File: src/rtl/inst_queue_pkg.sv
// Shared widths, entry layout and helpers for the instruction queue.
// An entry is stored as one flat vector: {inst, pc, pred_jump, pred_pc}.
package inst_queue_pkg;

  localparam int INST_W     = 32;
  localparam int ADDR_W     = 32;
  localparam int IQ_ENTRY_W = INST_W + 2 * ADDR_W + 1;

  // Field offsets inside a flat entry (LSB positions).
  localparam int PRED_PC_LSB   = 0;
  localparam int PRED_JUMP_BIT = ADDR_W;
  localparam int PC_LSB        = ADDR_W + 1;
  localparam int INST_LSB      = 2 * ADDR_W + 1;

  localparam logic TRUE  = 1'b1;
  localparam logic FALSE = 1'b0;

  // Build a flat entry from its fields.
  function automatic logic [IQ_ENTRY_W-1:0] pack_entry(
    input logic [INST_W-1:0] inst,
    input logic [ADDR_W-1:0] pc,
    input logic              pred_jump,
    input logic [ADDR_W-1:0] pred_pc
  );
    return {inst, pc, pred_jump, pred_pc};
  endfunction

endpackage

File: src/rtl/inst_queue_entry_ram.sv
// Entry storage for the instruction queue: synchronous write port at the
// tail, combinational read port at the head. The array is deliberately
// not reset; validity is tracked entirely by the pointers and count.
module iq_entry_ram #(
  parameter int DEPTH = 16,
  parameter int WIDTH = 97,
  parameter int PTR_W = $clog2(DEPTH)
) (
  input  logic             clk,
  input  logic             we,
  input  logic [PTR_W-1:0] waddr,
  input  logic [WIDTH-1:0] wdata,
  input  logic [PTR_W-1:0] raddr,
  output logic [WIDTH-1:0] rdata
);

  logic [WIDTH-1:0] mem [DEPTH];

  // Write the pushed entry at the tail slot.
  always_ff @(posedge clk) begin
    if (we) begin
      mem[waddr] <= wdata;
    end
  end

  // The head entry is visible in the same cycle so the output slot can load it.
  assign rdata = mem[raddr];

endmodule

File: src/rtl/inst_queue.sv
// Instruction queue between fetch and decode.
//
// Input side: the fetcher pushes with if_valid; there is no per-push
// acknowledge. is_full rises one entry early (count >= DEPTH-1) because the
// fetcher reacts to it a cycle late, so one push may already be in flight.
//
// Output side (valid/ready): out_valid says out_* hold an entry; the entry is
// consumed at a rising edge where out_valid=1 and dec_ready=1. The slot
// reloads from storage whenever it is empty or being consumed, so a held
// entry (dec_ready=0) stays stable. There is no bypass from if_* to out_*.
//
// rdy=0 freezes everything; rob_roll_back flushes everything and wins over
// any same-cycle push or consume.
module inst_queue
  import inst_queue_pkg::*;
#(
  parameter int DEPTH = 16
) (
  input  logic              clk,
  input  logic              rst,
  input  logic              rdy,
  input  logic              if_valid,
  input  logic [INST_W-1:0] if_inst,
  input  logic [ADDR_W-1:0] if_pc,
  input  logic              if_pred_jump,
  input  logic [ADDR_W-1:0] if_pred_pc,
  output logic              is_full,
  input  logic              dec_ready,
  output logic              out_valid,
  output logic [INST_W-1:0] out_inst,
  output logic [ADDR_W-1:0] out_pc,
  output logic              out_pred_jump,
  output logic [ADDR_W-1:0] out_pred_pc,
  input  logic              rob_roll_back
);

  localparam int PTR_W = $clog2(DEPTH);
  localparam int CNT_W = PTR_W + 1;

  logic [PTR_W-1:0]      head;
  logic [PTR_W-1:0]      tail;
  logic [CNT_W-1:0]      count;
  logic [IQ_ENTRY_W-1:0] wr_entry;
  logic [IQ_ENTRY_W-1:0] rd_entry;
  logic                  push;
  logic                  load;
  logic                  pop;
  logic                  ram_we;

  // Decide this cycle's push/load/pop from the current occupancy.
  // A push into a completely full store is a fetcher error and is dropped.
  always_comb begin
    wr_entry = pack_entry(if_inst, if_pc, if_pred_jump, if_pred_pc);
    push     = if_valid && (count != CNT_W'(DEPTH));
    load     = !out_valid || dec_ready;
    pop      = load && (count != '0);
    ram_we   = rdy && !rob_roll_back && push;
  end

  // One slot is held back to absorb the push already in flight.
  assign is_full = (count >= CNT_W'(DEPTH - 1));

  iq_entry_ram #(
    .DEPTH (DEPTH),
    .WIDTH (IQ_ENTRY_W),
    .PTR_W (PTR_W)
  ) u_ram (
    .clk   (clk),
    .we    (ram_we),
    .waddr (tail),
    .wdata (wr_entry),
    .raddr (head),
    .rdata (rd_entry)
  );

  // Pointers, count and the registered output slot; flush has top priority.
  always_ff @(posedge clk or negedge rst) begin
    if (!rst) begin
      head          <= '0;
      tail          <= '0;
      count         <= '0;
      out_valid     <= 1'b0;
      out_inst      <= '0;
      out_pc        <= '0;
      out_pred_jump <= 1'b0;
      out_pred_pc   <= '0;
    end else if (rdy) begin
      if (rob_roll_back) begin
        head      <= '0;
        tail      <= '0;
        count     <= '0;
        out_valid <= 1'b0;
      end else begin
        if (push) begin
          tail <= tail + PTR_W'(1);
        end
        if (pop) begin
          head          <= head + PTR_W'(1);
          out_valid     <= 1'b1;
          out_inst      <= rd_entry[INST_LSB +: INST_W];
          out_pc        <= rd_entry[PC_LSB +: ADDR_W];
          out_pred_jump <= rd_entry[PRED_JUMP_BIT];
          out_pred_pc   <= rd_entry[PRED_PC_LSB +: ADDR_W];
        end else if (load) begin
          // Nothing to hand over: slot empties, data fields keep old values.
          out_valid <= 1'b0;
        end
        case ({push, pop})
          2'b10:   count <= count + CNT_W'(1);
          2'b01:   count <= count - CNT_W'(1);
          default: count <= count;
        endcase
      end
    end
  end

endmodule

File: config.mk
export PLATFORM = asap7
export DESIGN_NAME = inst_queue
export DESIGN_NICKNAME = d
export VERILOG_FILES = /design/src/rtl/inst_queue_pkg.sv /design/src/rtl/inst_queue_entry_ram.sv /design/src/rtl/inst_queue.sv
export SDC_FILE = /design/constraint.sdc
export NUM_CORES = 1
export LEC_CHECK = 0
export BUFFER_PORTS_ARGS = -buffer_cell BUFx2_ASAP7_75t_R
export CORE_MARGIN = 1
export CORE_UTILIZATION = 36
export CORNER = BC
export CTS_CLUSTER_SIZE = 28
export DETAILED_ROUTE_END_ITERATION = 10
export PLACE_DENSITY = 0.58
export SYNTH_ARGS = -nofsm -noshare
export SYNTH_HDL_FRONTEND = slang
export SYNTH_HIERARCHICAL = 1
export SYNTH_MINIMUM_KEEP_SIZE = 0
export SYNTH_SLANG_ARGS = --single-unit
File: constraint.sdc
# times in ps, capacitances in fF
create_clock -name clk -period 350 [get_ports clk]
set_input_delay 70 -clock clk [delete_from_list [all_inputs] [get_ports clk]]
set_output_delay 70 -clock clk [all_outputs]
set_load 10 [all_outputs]
==> reports/metrics.yaml, run 1 <==
job:
  max_cap_viol_count: 0
synth:
  syn_avg_cell_area_sq_um: 0.129
  syn_inst: 8570
  yosysUniqueCellTypes: 35
  synth_area_leaders: "DFFHQNx1 (41%), AO21x1 (11%), NOR2x1 (11%)"
  synth_top_area_cell: "DFFHQNx1"
  synthAdderAreaFrac_pct: 0.0370
  synth_comb_area_leader: "compound AO/OA/AOI/OAI gates"
  netlist.area_leader.share_pct: 41.0
  netlist_area_sq_mm: 0.00110
  synth_seq_cells: 1663
  synth_compound_area_share_pct: 24.6
  yosys.area_share.simple_pct: 20.8
  yosys_warnings: 33
  synth-xor-area-share_pct: 0
  ys_seq_area_share_pct: 44.8
route:
  drtIter0Drc: 2108
  num_vias: 72000
  wl_mm: 25.7
  drc: 0
  avgViaCountPerCell: 7.66
  ant_nets: 0
  routedWlPerCell_microns: 2.73
  first_pass_iters: 5
sta:
  skew_ps: 10.3
  clock.fmax_mhz: 2950
  hold_viol: 0
  hold_slack_ps: 15.9
  fin_ws_ps: 11.0
  period_needed_ps: 339
  period_share_pct: 96.9
  slew_headroom_pct: 34.3
  tns_ps: 0
  tightest_slew_ps: 210
  rsz0062_at_grt: "false"
  finalSetupViolations: 0
  drv_slew: 0
outcome:
  status: "completed"
worst_setup_path:
  start_kind: "flip-flop"
  arrival_ps: 425
  critPathCaptureType: "flip-flop"
  cp.required_ps: 436
  critical_path_class: "flip-flop to flip-flop"
  crit_fanout: 69
cts:
  cts_setup_buffers: 0
  cts-htree-levels: 3
  root_buffer: "BUFx16f"
  ctsResizeCount: 0
  clkSlewWorstSetupHoldPaths_ps: 14
  clock_latency_ps: 98
  clock_sinks: 1663
  tritoncts: "built"
  cts_buffers: 94
  clockBufferDepth: 4
  cts_hold_buf: 133
power_and_ir_drop:
  p_leak_nw: 753
  vdd_drop_max_uv: 8250
  p_clk_share_pct: 22.4
  totalPowerFinal_mw: 31.7
  p_sw_mw: 10.1
  internal_power_mw: 21.7
  switching_share_pct: 31.8
  seqPwrFrac_pct: 37.8
  powerDensity_mw_per_mm2: 26900
  combPwrFrac_pct: 39.8
placed_design:
  dpl_cell_area_sq_mm: 0.00112
  numPortBuffers: 201
  pre_cts_ws_ps: 24.3
  place.gp.congestion: 0.555
  dpl.hpwl_mm: 16.6
floorplanning:
  start_util_pct: 36.2
  std_cell_rows: 204
  die_x_microns: 57.4
  io_pins: 202
  die_h_microns: 57.4
  fp.dieArea_sq_mm: 0.00329
  coreArea_sq_mm: 0.00305
global_route:
  grt_pass1_wl_mm: 37.9
  grt_pass1_vias: 64600
  grt-ovfl-total: 0
  grt_max_degree: 88
  grtUsageTotal_pct: 9.08
final_layout:
  drive_gt1_share_pct: 26.8
  final_nets: 8814
  register_area_sq_um: 495
  fin_area_sq_mm: 0.00118
  fill_cells: 14200
  diodes: 0
  area_growth_pct: 7.03
  multi_input_area_sq_um: 502
hold_path:
  hold_class: "input port to async pin"
[final cells by class]
cell class	count	share of cell area, %
multi-input combinational	5237	42.5
sequential	1663	41.9
timing repair buffer	700	5.76
clock buffer	143	4.31
inverter	902	3.35
tap	614	1.52
tie	111	0.411
clock inverter	27	0.258
[worst max-delay path, cell delays in order (launching register included)]
cell         delay [ps]
DFFASRHQNx1          52
INVx3                29
BUFx6f               33
OA211x2              56
OA33x2               29
AND2x2               16
AND2x2               16
AO21x2               18
[per-stage QoR]
stage,utilization [%],instances
finish,38.8,9397
floorplan,-,8680
detailed placement,36.7,9094
global route,38.8,9397
CTS,38.8,9397
global placement,36.7,9094
[registers in the layout, summed over array words and instances (netlist names)]
signal	cells
out_pc	32
out_pred_jump	1
u_ram/mem	1552
tail	4
head	4
out_inst	32
count	5
out_pred_pc	32
out_valid	1
[power groups by stage]
stage               logic [mW]  clock network (mW)  registers [mW]
global placement          12.5                   0            12.3
CTS                       12.7                7.18            12.0
floorplan                 11.2                   0            12.1
detailed placement        12.6                   0            12.3
finish                    12.6                7.10            12.0
global route              13.2                7.38            12.1
[synth_stat cells (all sizes together)]
library cell	instances
AND2	195
AND3	8
AND4	6
AND5	8
AO21	1475
AO211	1
AO22	3
AOI21	2
AOI211	1
AOI22	1
BUF	767
DFFASRHQN	111
DFFHQN	1552
FA	2
INV	902
NAND2	979
NOR2	1362
NOR3	3
OA21	200
OA211	777
OA33	194
OAI21	3
OR2	7
OR3	5
OR4	4
OR5	1
TIEHI	1
[metal layers]
metal | global-route usage, % | part of all wire [%] | wire, microns
M7 | 0 | 0 | 0
M6 | 0 | 0 | 0
M5 | 1.13 | 1.7 | 439
M4 | 1.64 | 6.8 | 1740
M3 | 18.1 | 47 | 12000
M2 | 23.3 | 45 | 11500
[cells by family after synthesis]
| logic type | after synthesis |
|---|---|
| compound gates | 2657 |
| simple gates | 2578 |
| buf+inv | 1669 |
| flops | 1663 |
| fa+ha+maj | 2 |
| other cells | 1 |
[placed cells by master, fill, tap and decap left out, types with 5 or more instances in the layout]
cell,count
INVx2,5
BUFx4f,9
TIEHIx1,111
OA211x2,777
BUFx16f,9
AND2x2,160
BUFx3,187
DFFHQNx1,1552
INVx1,894
AND2x4,34
AND5x2,8
OA21x2,200
DFFASRHQNx1,111
BUFx24,100
OR3x1,5
AND3x1,5
NAND2x1,977
INVx3,14
BUFx2,343
OA33x2,194
AO21x2,87
NOR2x1,1361
BUFx12,16
BUFx6f,176
AO21x1,1388
[worst paths after layout]
path	startpoint	end	slack (ps)	depth (start not counted)
setup / recovery	head[1]	out_pc[9]	11	7
hold / removal	rst	out_pc[14]	16	2
setup reg to reg	head[1]	out_pc[9]	11	7
hold reg to reg	u_ram/mem[1][5]	u_ram/mem[1][5]	45	2
max in group asynchronous	rst	out_inst[31]	270	3
min in group clk	if_inst[1]	u_ram/mem[13][66]	17	3
(Power assumes the default switching activity.)
==> inputs of run 2 (changes only) <==
Settings changed: ABC_AREA set to 1.
==> reports/metrics.yaml, run 2 <==
outcome:
  status: "completed"
final_layout:
  regMostFlops: "u_ram/mem"
  mostFrequentLayoutCells: "NAND2x1 (2,147), DFFHQNx1 (1,552), OA21x2 (1,455)"
  final_nets: 9093
  diodes: 0
  drive_gt1_share_pct: 29.2
  area_growth_pct: 7.63
  postLayoutCoreUtil_pct: 39.0
  largest_reg_flops: 1552
  mostFrequentLayoutCell: "NAND2x1"
sta:
  drv_slew: 0
  hold_viol: 0
  skew_ps: 12.5
  slew_headroom_pct: 25.9
  hold_slack_ps: 18.8
  period_needed_ps: 339
  tightest_slew_ps: 237
  period_share_pct: 97.0
  clock.fmax_mhz: 2950
  rsz0062_at_grt: "true"
  finalSetupViolations: 0
power_and_ir_drop:
  p_clk_share_pct: 27.2
  p_leak_nw: 894
  seqPwrFrac_pct: 34.9
  totalPowerFinal_mw: 26.9
  internal_power_mw: 17.3
  p_sw_mw: 9.63
  powerDensity_mw_per_mm2: 21400
  switching_share_pct: 35.8
  vdd_drop_max_uv: 13200
  combPwrFrac_pct: 37.9
synth:
  netlist.area_leader.share_pct: 38.7
  synth_most_common_cell: "NAND2x1"
  yosysUniqueCellTypes: 29
  syn_inst: 8794
  synthTopCellsByCount: "NAND2x1 (2,152), DFFHQNx1 (1,552), OA21x2 (1,455)"
  yosys_warnings: 33
  synth_seq_cells: 1663
  synth_top_area_cell: "DFFHQNx1"
  synth_area_leaders: "DFFHQNx1 (39%), NAND2x1 (16%), OA21x2 (13%)"
  syn_avg_cell_area_sq_um: 0.133
  netlist_area_sq_mm: 0.00117
  async_reset_ff_share_pct: 6.67
  ys_seq_area_share_pct: 42.3
  ys.flop_type: "DFFHQNx1"
cts:
  root_buffer: "BUFx16f"
  cts_buffers: 97
  tritoncts: "built"
  clock_sinks: 1663
  clock_latency_ps: 101
  cts-htree-levels: 3
  clockBufferDepth: 4
  clkSlewWorstSetupHoldPaths_ps: 18
placed_design:
  dpl.hpwl_mm: 17.4
  numPortBuffers: 201
  place.gp.congestion: 0.548
route:
  num_vias: 77000
  wl_m2_mm: 12.5
  wl_mm: 28.3
  avgViaCountPerCell: 7.95
  wl_m4_mm: 1.74
  routedWlPerCell_microns: 2.92
  drc: 0
  drtIter0Drc: 1145
  top_layer: "M5"
  ant_nets: 0
  first_pass_iters: 4
  m3WireLength_mm: 13.5
floorplanning:
  fp.dieArea_sq_mm: 0.00348
  start_util_pct: 36.2
  die_x_microns: 59.0
  die_h_microns: 59.0
  io_pins: 202
  coreArea_sq_mm: 0.00323
  std_cell_rows: 210
worst_setup_path:
  critical_path_class: "flip-flop to flip-flop"
  crit_fanout: 48
  cp_common_cell: "NAND2x1"
  crit_path_max_incr_delay_ps: 52
  start_kind: "flip-flop"
  critPathCaptureType: "flip-flop"
  cp_slowest_cell: "DFFASRHQNx1"
  path_cells: "NAND2x1, NOR2x1, AOI21x1, NAND2x1, INVx2, AND3x4, NAND2x2, BUFx6f, NAND2x1, OA21x2"
  cp.required_ps: 432
  arrival_ps: 422
global_route:
  grt_max_degree: 100
  grt_pass1_vias: 68900
  grt-ovfl-total: 0
  grtUsageTotal_pct: 9.47
  grt_pass1_wl_mm: 41.7
hold_path:
  hold_class: "input port to flip-flop"
job:
  max_cap_viol_count: 0
run 2: final timing paths:
kind / from / slack [ps] / end / cells past startpoint
setup reg to reg: count[0] / 11 / u_ram/mem[1][56] / 10
min in group asynchronous: rst / 22 / out_pc[24] / 3
hold / removal: if_inst[26] / 19 / u_ram/mem[10][91] / 3
max in group asynchronous: rst / 217 / out_inst[26] / 4
hold reg to reg: u_ram/mem[10][48] / 44 / u_ram/mem[10][48] / 2
setup / recovery: count[0] / 11 / u_ram/mem[1][56] / 10
run 2: stage by stage:
step / cells / instance area, sq um / setup TNS (ps) / worst slack [ps]
5_1_grt: 9697 / 1260 / -0.958 / -0.958
3_5_place_dp: 9307 / 1190 / 0 / 8.98
2_1_floorplan: 8904 / 1170 / 0 / 52.3
3_3_place_gp: 9307 / 1190 / 0 / 7.27
4_1_cts: 9694 / 1260 / 0 / 4.24
6_report: 9697 / 1260 / 0 / 10.6
run 2: worst max-delay path, delay by kind of cell, from the launching register on:
kind,cells,cell delay (ps)
AND/OR/NAND/NOR,6,130
flip-flops,1,52
AO/OA/AOI/OAI,2,45
buffers and inverters,2,39
run 2: cell families after synthesis:
family / Yosys count / synth area share [%]
AO/OA/AOI/OAI: 3327 / 30.4
XOR/XNOR: 5 / 0.0686
adder cells (fa/ha/maj): 2 / 0.0349
buffers and inverters: 1025 / 6.38
flip-flops: 1663 / 42.3
other: 1 / 0.00374
AND/OR/NAND/NOR: 2771 / 20.8
run 2: metal layers:
| metal | global-route usage (%) | vias up |
|---|---|---|
| M3 | 19.1 | 3142 |
| M5 | 1.22 | 0 |
| M4 | 1.26 | 296 |
| M7 | 0 | - |
| M2 | 24.5 | 44400 |
| M1 | - | 29200 |
| M6 | 0 | 0 |
run 2: repair_timing:
action / 4_1_cts / 5_1_grt
endpoints found under the setup margin: 1 / 41
resized for setup: 3 / 1
hold buffers: 211 / 0
pin swaps: 0 / 0
hold endpoints to repair: 1513 / 0
setup buffers: 0 / 3
run 2: layout make-up:
cell class / instances / area, sq um
timing repair buffer: 783 / 74.0
inverter: 227 / 10.4
fill: 14900 / 1970
clock inverter: 27 / 2.73
multi-input combinational: 6105 / 601
sequential: 1663 / 495
clock buffer: 149 / 53.0
tap: 632 / 18.4
tie: 111 / 4.86
run 2: power groups by stage:
| stage | Clock (mW) | Combinational [mW] | Sequential (mW) |
|---|---|---|---|
| 6_report | 7.33 | 10.2 | 9.41 |
| 5_1_grt | 7.60 | 10.7 | 9.44 |
| 4_1_cts | 7.39 | 10.2 | 9.42 |
| 3_5_place_dp | 0 | 10.1 | 9.66 |
| 3_3_place_gp | 0 | 10.1 | 9.66 |
| 2_1_floorplan | 0 | 8.70 | 9.61 |
==> inputs of run 3 (changes only) <==
Settings changed: CAP_MARGIN set to 20.
Clock period 350 ps to 390 ps, I/O delays scaled along.
==> reports/metrics.yaml, run 3 (synthesis results as in run 2) <==
outcome:
  status: "completed"
route:
  num_vias: 76400
  avgViaCountPerCell: 8.01
  routedWlPerCell_microns: 2.94
  drc: 0
  drtIter0Drc: 1117
  wl_mm: 28.1
  ant_nets: 0
  first_pass_iters: 4
global_route:
  grt_use_m2_pct: 24.3
  use_m3_pct: 18.9
  grt_pass1_wl_mm: 41.6
  grt_pass1_vias: 68900
  grt-ovfl-total: 0
  grtUsageTotal_pct: 9.41
  grt.m4_usage_pct: 1.26
  top_usage_layer: "M2"
  grt_max_degree: 100
floorplanning:
  io_pins: 202
  start_util_pct: 36.2
  coreArea_sq_mm: 0.00323
  std_cell_rows: 210
  fp.dieArea_sq_mm: 0.00348
  die_x_microns: 59.0
  die_h_microns: 59.0
worst_setup_path:
  crit_end: "u_ram/mem[5][63]"
  r2r_start: "count[0]"
  cp.required_ps: 471
  rrSetupSlack_ps: 24
  crit_start: "count[0]"
  critPathCaptureType: "flip-flop"
  timing.rr.end: "u_ram/mem[5][63]"
  start_kind: "flip-flop"
  arrival_ps: 447
  crit_fanout: 24
  reg2reg_depth: 10
  critical_path_class: "flip-flop to flip-flop"
sta:
  period_needed_ps: 366
  tightest_slew_ps: 255
  clock.fmax_mhz: 2730
  rsz0062_at_grt: "false"
  tns_ps: 0
  slew_headroom_pct: 20.4
  drv_slew: 0
  period_share_pct: 93.8
  finalSetupViolations: 0
  hold_viol: 0
  skew_ps: 11.6
power_and_ir_drop:
  vdd_drop_max_uv: 11400
  switching_share_pct: 35.9
  powerDensity_mw_per_mm2: 19300
  combPwrFrac_pct: 37.9
  seqPwrFrac_pct: 35.3
  p_leak_nw: 875
  p_sw_mw: 8.60
  p_clk_share_pct: 26.8
  internal_power_mw: 15.4
final_layout:
  mostFrequentLayoutCell: "NAND2x1"
  final_nets: 8935
  drive_gt1_share_pct: 28.0
  postLayoutCoreUtil_pct: 38.5
  fill_cells: 14900
  regMostFlops: "u_ram/mem"
  diodes: 0
  mostFrequentLayoutCells: "NAND2x1 (2,148), DFFHQNx1 (1,552), OA21x2 (1,455)"
  area_growth_pct: 6.26
  largest_reg_flops: 1552
job:
  max_cap_viol_count: 0
cts:
  clock_sinks: 1663
  clockBufferDepth: 4
  clkSlewWorstSetupHoldPaths_ps: 15
  clock_latency_ps: 98
  tritoncts: "built"
  root_buffer: "BUFx16f"
  cts_buffers: 97
  cts-htree-levels: 3
hold_path:
  hold_class: "input port to flip-flop"
placed_design:
  numPortBuffers: 201
  place.gp.congestion: 0.550
  dpl.hpwl_mm: 17.4
## run 3: cell count changes in the layout (fill, tap and decap cells not counted), sizes merged
cell,delta
INV,-5
BUF,-156
CKINVDC,+1
## run 3: worst max-delay path, stage by stage, from the launching register on
cell and delay, ps:
DFFASRHQNx1 56, NAND2x1 21, NOR2x1 15, AOI21x1 26, NAND2x1 19, INVx1 27
AND3x4 45, NAND2x2 38, BUFx6f 31, NAND2x1 16, OA21x2 17
## run 3: cell type report
cell class / count / area (sq um) / area share [%]
multi-input cells: 6105 / 601 / 48.3
flip-flops and latches: 1663 / 495 / 39.8
repair buffers: 625 / 59.6 / 4.79
clock buffers: 151 / 51.8 / 4.17
well taps: 632 / 18.4 / 1.48
inverters: 227 / 10.4 / 0.839
tie cells: 111 / 4.86 / 0.391
clock inverters: 23 / 2.43 / 0.196
## run 3: how the worst min path moves through the flow
stage / slack (ps) / endpoint / cells after the start / startpoint
2_1_floorplan: 41 / count[1] / 1 / count[1]
3_3_place_gp: 43 / count[1] / 1 / count[1]
3_5_place_dp: 44 / count[1] / 1 / count[1]
4_1_cts: 0.1 / u_ram/mem[12][40] / 2 / if_pc[7]
5_1_grt: 7 / u_ram/mem[14][38] / 2 / if_pc[5]
6_report: 16 / u_ram/mem[9][63] / 2 / if_pc[30]
## run 3: through the flow
step	setup WS (ps)	power, mW	instance area (sq um)	std cells	hold slack, ps
after detailed placement	15.4	17.7	1180	9260	43.6
after global routing	10.9	24.7	1240	9537	7.37
after global placement	14.3	17.7	1180	9260	43.3
final	24.1	24.0	1240	9537	16.3
after floorplan	90.4	16.4	1170	8904	41.4
after CTS	29.8	24.1	1240	9537	0.116
## run 3: layer usage
metal	share of wire (%)	routed length, microns
M6	0	0
M4	5.9	1670
M7	0	0
M2	45	12500
M5	1.9	522
M3	48	13400
## run 3: repair_timing
item / CTS / global route
gates resized for setup: 0 / 0
hold buffers: 103 / 0
setup endpoints to repair: 0 / 0
setup buffers: 0 / 0
endpoints found under the hold margin: 990 / 0
## run 3: power by group through the flow
stage | sequential, mW | combinational (mW) | clock [mW]
final | 8.45 | 9.09 | 6.43
after global routing | 8.48 | 9.50 | 6.66
after CTS | 8.46 | 9.11 | 6.48
after detailed placement | 8.68 | 9.06 | 0
after global placement | 8.68 | 9.03 | 0
after floorplan | 8.63 | 7.80 | 0
